--- src/rtl/dma_ctrl.sv ---
// Image DMA sequencer: loads an NxN image into the window buffer, issues window origins, writes results back.
// Latency: N*N read cycles plus one flush cycle before the first origin; each result is written one cycle after res_valid.
// Backpressure: an origin is held stable while win_ready is low; the RAM port itself never stalls.
module dma_ctrl #(
    parameter int ADDR_W = 16,
    parameter int IDX_W  = 5,
    parameter int K      = 5,
    parameter int DATA_W = 16
) (
    input  logic              clk,
    input  logic              rst,
    input  logic              start,
    input  logic              pooling,
    input  logic [5:0]        image_size,
    input  logic [ADDR_W-1:0] base_addr,
    input  logic [ADDR_W-1:0] out_addr,
    output logic [ADDR_W-1:0] ram_address,
    output logic              ram_read,
    output logic              ram_write,
    output logic [DATA_W-1:0] ram_wdata,
    output logic              buf_we,
    output logic [IDX_W-1:0]  buf_row,
    output logic [IDX_W-1:0]  buf_col,
    output logic              win_valid,
    input  logic              win_ready,
    output logic [IDX_W-1:0]  win_row,
    output logic [IDX_W-1:0]  win_col,
    input  logic              res_valid,
    input  logic [DATA_W-1:0] res_data,
    output logic              busy,
    output logic              done,
    output logic              err
);
    localparam int CNT_W = 12;

    typedef enum logic [2:0] {IDLE, LOAD, FLUSH, ISSUE, WAIT, FIN} state_t;

    state_t            state, state_nx;
    logic              pool_q, err_q;
    logic [5:0]        n_q, o_q;
    logic [ADDR_W-1:0] base_q, out_q;
    logic [IDX_W-1:0]  ld_row, ld_col, org_row, org_col;
    logic [CNT_W-1:0]  ld_idx, wr_cnt;
    logic              wr_pend;
    logic [DATA_W-1:0] wr_dat;
    logic              bwe_q;
    logic [IDX_W-1:0]  brow_q, bcol_q;

    logic              size_bad;
    logic [5:0]        o_new, n_m1, o_m1, lim;
    logic [IDX_W-1:0]  step;
    logic [CNT_W-1:0]  total, wr_next;
    logic              ld_last, win_last, wr_act;

    always_comb begin
        size_bad = (image_size > 6'd32) ||
                   (pooling ? (image_size < 6'd2) : (image_size < 6'(K)));
        o_new    = pooling ? {1'b0, image_size[5:1]} : image_size - 6'(K - 1);
        n_m1     = n_q - 6'd1;
        o_m1     = o_q - 6'd1;
        // Last origin coordinate: step*(O-1)
        lim      = pool_q ? (o_m1 << 1) : o_m1;
        step     = pool_q ? IDX_W'(2) : IDX_W'(1);
        total    = CNT_W'(o_q) * CNT_W'(o_q);
        ld_last  = ({1'b0, ld_row} == n_m1) && ({1'b0, ld_col} == n_m1);
        win_last = ({1'b0, org_row} == lim) && ({1'b0, org_col} == lim);
        // A result captured late in WAIT must not leak a write into FIN
        wr_act   = wr_pend && ((state == ISSUE) || (state == WAIT));
        wr_next  = wr_cnt + CNT_W'(wr_act);
    end

    always_comb begin
        state_nx = state;
        case (state)
            IDLE:    if (start) state_nx = size_bad ? FIN : LOAD;
            LOAD:    if (ld_last) state_nx = FLUSH;
            FLUSH:   state_nx = ISSUE;
            ISSUE:   if (win_ready && win_last) state_nx = WAIT;
            WAIT:    if (wr_next == total) state_nx = FIN;
            FIN:     state_nx = IDLE;
            default: state_nx = IDLE;
        endcase
    end

    always_comb begin
        ram_read    = (state == LOAD);
        ram_write   = wr_act;
        ram_address = '0;
        if (ram_read)
            ram_address = base_q + ADDR_W'(ld_idx);
        else if (wr_act)
            ram_address = out_q + ADDR_W'(wr_cnt);
        ram_wdata   = wr_dat;
        buf_we      = bwe_q;
        buf_row     = brow_q;
        buf_col     = bcol_q;
        win_valid   = (state == ISSUE);
        win_row     = win_valid ? org_row : '0;
        win_col     = win_valid ? org_col : '0;
        busy        = (state != IDLE);
        done        = (state == FIN);
        err         = err_q;
    end

    always_ff @(posedge clk) begin
        if (rst) begin
            state   <= IDLE;
            pool_q  <= 1'b0;
            err_q   <= 1'b0;
            n_q     <= '0;
            o_q     <= '0;
            base_q  <= '0;
            out_q   <= '0;
            ld_row  <= '0;
            ld_col  <= '0;
            ld_idx  <= '0;
            org_row <= '0;
            org_col <= '0;
            wr_cnt  <= '0;
            wr_pend <= 1'b0;
            wr_dat  <= '0;
            bwe_q   <= 1'b0;
            brow_q  <= '0;
            bcol_q  <= '0;
        end else begin
            state   <= state_nx;
            // Buffer write trails the read by one cycle, matching RAM latency
            bwe_q   <= (state == LOAD);
            brow_q  <= ld_row;
            bcol_q  <= ld_col;
            wr_pend <= res_valid && ((state == ISSUE) || (state == WAIT));
            if (res_valid && ((state == ISSUE) || (state == WAIT)))
                wr_dat <= res_data;
            if (wr_act)
                wr_cnt <= wr_cnt + CNT_W'(1);
            case (state)
                IDLE: if (start) begin
                    pool_q  <= pooling;
                    n_q     <= image_size;
                    o_q     <= o_new;
                    base_q  <= base_addr;
                    out_q   <= out_addr;
                    err_q   <= size_bad;
                    ld_row  <= '0;
                    ld_col  <= '0;
                    ld_idx  <= '0;
                    org_row <= '0;
                    org_col <= '0;
                    wr_cnt  <= '0;
                end
                LOAD: begin
                    ld_idx <= ld_idx + CNT_W'(1);
                    if ({1'b0, ld_col} == n_m1) begin
                        ld_col <= '0;
                        ld_row <= ld_row + IDX_W'(1);
                    end else begin
                        ld_col <= ld_col + IDX_W'(1);
                    end
                end
                ISSUE: if (win_ready && !win_last) begin
                    if ({1'b0, org_col} == lim) begin
                        org_col <= '0;
                        org_row <= org_row + step;
                    end else begin
                        org_col <= org_col + step;
                    end
                end
                default: ;
            endcase
        end
    end
endmodule

--- config.mk ---
export PLATFORM = asap7
export DESIGN_NAME = dma_ctrl
export DESIGN_NICKNAME = d
export VERILOG_FILES = /design/src/rtl/dma_ctrl.sv
export SDC_FILE = /design/constraint.sdc
export NUM_CORES = 1
export LEC_CHECK = 0
export BUFFER_PORTS_ARGS = -buffer_cell BUFx4_ASAP7_75t_R
export CAP_MARGIN = 10
export CORE_ASPECT_RATIO = 0.9
export CORE_MARGIN = 1
export CORE_UTILIZATION = 64
export CORNER = BC
export CTS_BUF_LIST = BUFx16f_ASAP7_75t_R
export CTS_CLUSTER_SIZE = 28
export DETAILED_ROUTE_END_ITERATION = 6
export GPL_TIMING_DRIVEN = 0
export MAX_ROUTING_LAYER = M5
export PLACE_DENSITY = 0.95
export SKIP_CTS_REPAIR_TIMING = 1
export SYNTH_ARGS = -nofsm -noshare
export SYNTH_HDL_FRONTEND = slang
export SYNTH_SLANG_ARGS = --single-unit
--- constraint.sdc ---
# times in ps, capacitances in fF
create_clock -name clk -period 610 [get_ports clk]
set_clock_uncertainty 15 [all_clocks]
set_input_delay 61 -clock clk [delete_from_list [all_inputs] [get_ports clk]]
set_output_delay 61 -clock clk [all_outputs]
set_load 0.5 [all_outputs]
==> results.md, run 1 <==
* XOR/XNOR Fraction of Synth Area at 0.1074
* Share of the synthesized area in the top cell type at 0.3013
* Num Clock Sinks at approximately 120
* Core Region at between 150 and 200 sq um
* Yosys warning count at 1
* Latest clock arrival within the worst-skew pair at between 50 and 60 ps
* Crit path capture type: output pin
* Number of nets with antenna violations after routing at 0
* Unique masters post-synth at 48
* Post-synthesis simple-gate area fraction at 0.2328
* Adder-cell share of the synthesized area at 0.03286
* Worst R2R End: ld_row[4]$_SDFFE_PP0P_
* Commonest non-fill, non-tap cell in the layout: DFFHQNx1
* Max-slew headroom at 0.8420
* Tmin final at roughly 490 ps
* CTS tree: done
* First-pass GRT wire length at 4116 um
* Max-Cap Viols at 0
* Worst hold stages at 2
* Worst Setup Start Kind: flop
* Total track usage at 0.1706
* Pleak at between 90 and 100 nW
* F_max at 2.041 GHz
* Sw Share at 0.3308
* Final nets at 1132
* Largest family of logic cells by synthesized area: compound AO/OA/AOI/OAI gates
* Die width at roughly 16 um
* Hold path start: out_addr[15]
* WP data arrival at around 410 ps
* Worst path top cell family by delay: adder cells
* Worst path bufs/invs at 3
* Setup TNS at 0 ps
* Vias in the first global route at between 8000 and 9000
* Fraction of final layout cells sized beyond drive strength 1 at 0.4727
* Fin. Hold Viols at 0
* Synthesized area at roughly 120 sq um
* Peak VDD IR at ~5 mV
* Hold Path Sink: out_q[15]$_SDFFE_PP0P_
* CP max stage delay at 33 ps
* Clk pwr share at 0.300
* Status: finished clean
* Vias at 9039
* Least-Margin Pin Slew at approximately 51 ps
* Largest net degree at the start of global routing at 17
* Net switching power figure at 0.5253 mW
* Logic gate share of total power at 0.422
* Post-synthesis sequential area ratio at 0.3013
* Clock transition at the registers of the reported paths at around 9 ps
* RePlAce Congestion at approximately 0.66
* Antenna cells at 0
* Die height at roughly 15 um
* Post-Route WL at between 2000 and 3000 um
* H-tree depth at 4
* Setup CP Type: reg -> out
* Compound-gate portion of the synthesized area at 0.2400
* Hold Path Class: in -> reg
* DRT Pass-1 Iters at 4
* # rows at 47
* Crit-path cells: BUFx2 > NOR2x1 > FAx1 > MAJx2 > MAJx2 > INVx1 > FAx1 > MAJx2 > MAJx2 > MAJx2 > MAJx2 > MAJx2 > MAJx2 > XNOR2x2 > AO22x1 > BUFx4
* R2R depth at 9
* RSZ-0062 raised after global routing: no
* I/O Pins at around 120
* Synth area leader: DFFHQNx1
* Grt ovf at 0
* DRC violations left at 0
* Crit path max fanout at 7
* Syn nets at 996
* Clock Tree Buf Depth at 2
* Die ar. at approximately 240 sq um
* Most frequent cells in the layout: 121 x DFFHQNx1, 117 x BUFx4, 86 x INVx1
* Period utilization at 0.8031
* Synthesized netlist cell count at a little over 900
* Crit path required time at about 530 ps
* Average cell area after synthesis at roughly 0.13 sq um
* Final Power at 1.588 mW
* Area Overhead vs Synth at 18.91%
* Top cells by area, synth: DFFHQNx1 30%, OA211x2 7.4%, XNOR2x2 6.6%, NAND2x1 5.7%, AO21x1 4.1%
* Sequential Power Share at 0.278
* P per Cell Area at approximately 11000 mW/mm^2
* Port Buffer Count at 117
* Total CTS buffers at 17
* Internal power at around 1.1 mW
* Vias per std cell at between 7 and 8
* Ys flop type: DFFHQNx1
* CP max stage cell: DFFHQNx1
* Root buf cell: BUFx16f
* Routed length per instance at approximately 2.2 um
* # setup viols final at 0
* RR Startpoint: state[2]$_SDFFE_PP0P_
* Starting DRT DRC Count at about 200
* R2R Setup Slk at 303 ps
* Critical path's most frequent cell: MAJx2
* DP Wirelength at approximately 1900 um
* Initial Util at 0.6499
* Min Hold Slack at 21.07 ps
* Synth Register Bits at between 100 and 150
* Fin. max-slew vios at 0
* Async S/R FF share, synth at 0
-- worst max path at each step --
stage                         startpoint         endpoint  slack, ps  cells after the start
floorplan           wr_cnt[0]$_SDFF_PP0_  ram_address[11]        206                     15
global placement    wr_cnt[0]$_SDFF_PP0_  ram_address[11]        178                     16
detailed placement  wr_cnt[0]$_SDFF_PP0_  ram_address[11]        176                     16
CTS                 wr_cnt[0]$_SDFF_PP0_  ram_address[11]        125                     16
global route        wr_cnt[1]$_SDFF_PP0_  ram_address[11]        109                     16
finish              wr_cnt[0]$_SDFF_PP0_  ram_address[11]        120                     16
-- power by group through the flow --
stage	combinational (mW)	sequential, mW	clock (mW)
2_1_floorplan	0.555	0.443	0
3_3_place_gp	0.652	0.447	0
3_5_place_dp	0.661	0.448	0
4_1_cts	0.666	0.442	0.474
5_1_grt	0.693	0.444	0.486
6_report	0.671	0.441	0.476
-- through the flow --
step                      instances  cell area [sq um]  utilization  worst slack [ps]
after CTS                      1173              139.3       0.7728             125.4
after global routing           1173              139.3       0.7728             109.0
after global placement         1141              131.8       0.7313             178.0
final                          1173              139.3       0.7728             120.1
after detailed placement       1141              131.8       0.7313             175.7
after floorplan                 930              117.1            -             206.5
-- cells by family (layout without fill, tap and decap cells) --
| kind of cell | count (synthesis) | after routing |
|---|---|---|
| adder cells (fa/ha/maj) | 26 | 26 |
| flip-flops | 121 | 121 |
| AND/OR/NAND/NOR | 295 | 295 |
| buffers and inverters | 164 | 313 |
| AO/OA/AOI/OAI | 246 | 246 |
| XOR/XNOR | 78 | 78 |
-- registers in the layout, indices dropped and copies added, names as in the netlist, 6 cells and up --
signal,cells
wr_cnt,12
base_q,16
ram_wdata,16
o_q,6
n_q,6
out_q,16
ld_idx,12
-- per-layer routing --
layer,GRT usage,wire length (um),vias up
M1,-,-,3455
M4,0.05232,361,54
M5,0.02433,37,0
M7,-,0,-
M3,0.2633,1269,642
M6,-,0,0
M2,0.2982,925,4888
-- area by class of cell --
type / instances / area [sq um]
multi-input cells: 645 / 71.81
fillers: 723 / 40.96
flip-flops and latches: 121 / 35.28
repair buffers: 117 / 11.94
clock buffers: 21 / 6.736
plain buffers: 73 / 5.934
inverters: 91 / 4.097
well taps: 94 / 2.741
clock inverters: 11 / 0.7290
-- cells in the mapped netlist, types with 6 or more instances --
cell type	number
INVx2	6
AO22x1	12
MAJx2	20
BUFx2	55
OR2x2	29
INVx1	84
AND3x1	32
NOR2x1	32
OAI22x1	7
BUFx3	11
XNOR2x2	48
AOI21x1	16
AND2x2	37
DFFHQNx1	121
XOR2x2	25
NAND2x1	76
AO21x1	55
OA211x2	74
AO32x1	9
FAx1	6
OR4x1	13
AND4x1	12
OAI21x1	18
OA21x2	30
OR3x1	45
(Power assumes the default switching activity.)
==> inputs of run 2 (changes only) <==
Settings changed: CORE_UTILIZATION 64 to 59, PLACE_DENSITY 0.95 to 0.94.
Clock period 610 ps to 500 ps, I/O delays scaled along.
==> run 2 against run 1 <==
Utilization down 5.8 points; final cell count grew 0.34%; clock-buffer cell count increased by 1; flip-flop and latch count is the same; first-iteration DRC count is 4.0% lower; clock power rose by 29%; sequential share of layout area fell by 0.10 points; via count fell by 0.14%; critical path depth unchanged; non-clock buffer count is the same; design area up 0.40%; critical endpoint unchanged; largest cell class unchanged.
==> results.md, run 2 (synthesis gave the netlist of run 1 again) <==
* Pleak at 98.48 nW (+0.50%)
* # rows at 49 (+4.3%)
* # setup viols final at 0 (unchanged)
* Setup WS pre-CTS at 74.30 ps (-101.4 ps)
* F_max at around 2.1 GHz
* First-pass GRT wire length at 4141 um (+0.61%)
* Total CTS buffers at 17 (unchanged)
* Vias in the first global route at 8497 (+2.2%)
* Worst Setup Start Kind: flop
* Max-Cap Viols at 0 (unchanged)
* Grt ovf at 0 (unchanged)
* WP data arrival at 416 ps (+3 ps)
* Fin. max-slew vios at 0 (unchanged)
* Crit-path cells: BUFx2 > NOR2x1 > FAx1 > MAJx2 > MAJx2 > INVx1 > FAx1 > MAJx2 > MAJx2 > MAJx2 > MAJx2 > MAJx2 > MAJx2 > XNOR2x2 > AO22x1 > BUFx4
* DRC violations left at 0 (unchanged)
* Core Region at 195.8 sq um (+8.6%)
* Peak VDD IR at 6.402 mV (+27%)
* Status: finished clean
* CP max stage cell: DFFHQNx1
* Tmin final at roughly 480 ps
* Fraction of final layout cells sized beyond drive strength 1 at 0.4736 (+0.0009268)
* Hold Path Class: in -> reg
* CTS tree: done
* Crit path capture type: output pin
* Vias at 9026 (-0.14%)
* I/O Pins at 119 (unchanged)
* P per Cell Area at 14090 mW/mm^2 (+24%)
* Routed length per instance at 2.238 um (+1.2%)
* Setup TNS at 0 ps (unchanged)
* Setup CP Type: reg -> out
* DP Wirelength at 1952 um (+0.48%)
* Worst path top cell family by delay: adder cells
* Die height at 15.37 um (+3.6%)
* Grt M3 use at 0.2547 (-0.008632)
* Initial Util at 0.5983 (-0.05155)
* Die ar. at 258.9 sq um (+7.4%)
* Post-Route WL at 2634 um (+1.5%)
* H-tree depth at 4 (unchanged)
* Period utilization at 0.9629
* Vias per std cell at 7.669 (-0.48%)
* CP max stage delay at 34 ps (about the same)
* Starting DRT DRC Count at 193 (-4.0%)
* M2 Track Usage GR at 0.2782 (-0.02006)
* Crit path max fanout at 7 (unchanged)
* Area Overhead vs Synth at 19.38%
* Final worst slack at 18.55 ps (-101.6 ps)
* Crit path required time at 435 ps (-99 ps)
* Clock Tree Buf Depth at 2 (unchanged)
* Port Buffer Count at 117 (unchanged)
* Largest net degree at the start of global routing at 17 (unchanged)
* Most Crowded Layer GR: M2
* Commonest non-fill, non-tap cell in the layout: DFFHQNx1
* Seq. cell area at 35.28 sq um (unchanged)
* M4 Use GR at 0.04646 (-0.005861)
* Root buf cell: BUFx16f
* Antenna cells at 0 (unchanged)
* DRT Pass-1 Iters at 4 (unchanged)
* Final nets at 1132 (unchanged)
* Most frequent cells in the layout: 121 x DFFHQNx1, 117 x BUFx4, 85 x INVx1
* # fillers at 857 (+19%)
* Critical path's most frequent cell: MAJx2
* Total track usage at 0.1635 (-0.007051)
* Least-Margin Pin Slew at 52.86 ps (+2.291 ps)
* Fin. Hold Viols at 0 (unchanged)
* RSZ-0062 raised after global routing: no
* Multi-input gate area at 71.81 sq um (unchanged)
* Latest clock arrival within the worst-skew pair at 49 ps (-3 ps)
* Number of nets with antenna violations after routing at 0 (unchanged)
* Max-slew headroom at 0.8348 (-0.007158)
* Num Clock Sinks at 121 (unchanged)
* RePlAce Congestion at 0.6653 (+1.5%)
* Die width at 16.85 um (+3.6%)
* Worst path bufs/invs at 3 (unchanged)
* Clock transition at the registers of the reported paths at 9 ps (about the same)
==> run 2: cell types whose count changed in the layout (fill, tap and decap cells not counted), sizes merged <==
| cell | before | now |
|---|---|---|
| INV | 102 | 101 |
| BUF | 211 | 212 |
==> run 2: per-layer routing <==
layer	routed length, um	share of wire
M7	0	0
M6	0	0
M5	74	0.028
M4	329	0.12
M3	1287	0.49
M2	942	0.36
==> run 2: metrics by stage <==
step                      utilization  power (mW)  instances  instance area (sq um)  hold slack [ps]
after floorplan                     -       1.217        930                  117.1            25.22
after global placement         0.6739       1.343       1145                  131.9            28.80
after detailed placement       0.6739       1.353       1145                  131.9            28.65
after CTS                      0.7143       1.964       1177                  139.8            10.45
after global routing           0.7143       2.015       1177                  139.8            7.777
final                          0.7143       1.970       1177                  139.8            10.11
==> run 2: power by group <==
part,leakage (nW),internal (mW),switching (mW)
Clock,7.80,0.411,0.203
Combinational,70.9,0.427,0.390
Sequential,19.8,0.477,0.0613
==> run 2: worst paths after layout <==
path | startpoint | to | slack, ps | cells after the start
setup / recovery | wr_cnt[0]$_SDFF_PP0_ | ram_address[11] | 19 | 16
hold / removal | out_addr[9] | out_q[9]$_SDFFE_PP0P_ | 10 | 2
setup reg to reg | state[2]$_SDFFE_PP0P_ | ld_row[4]$_SDFFE_PP0P_ | 198 | 9
hold reg to reg | ld_row[4]$_SDFFE_PP0P_ | buf_row[4]$_SDFF_PP0_ | 28 | 1
==> run 2: layout make-up <==
class | count | area share
inverters | 91 | 0.02930
multi-input cells | 645 | 0.5136
repair buffers | 117 | 0.08540
clock buffers | 22 | 0.05047
clock inverters | 10 | 0.006048
well taps | 98 | 0.02044
flip-flops and latches | 121 | 0.2523
plain buffers | 73 | 0.04244
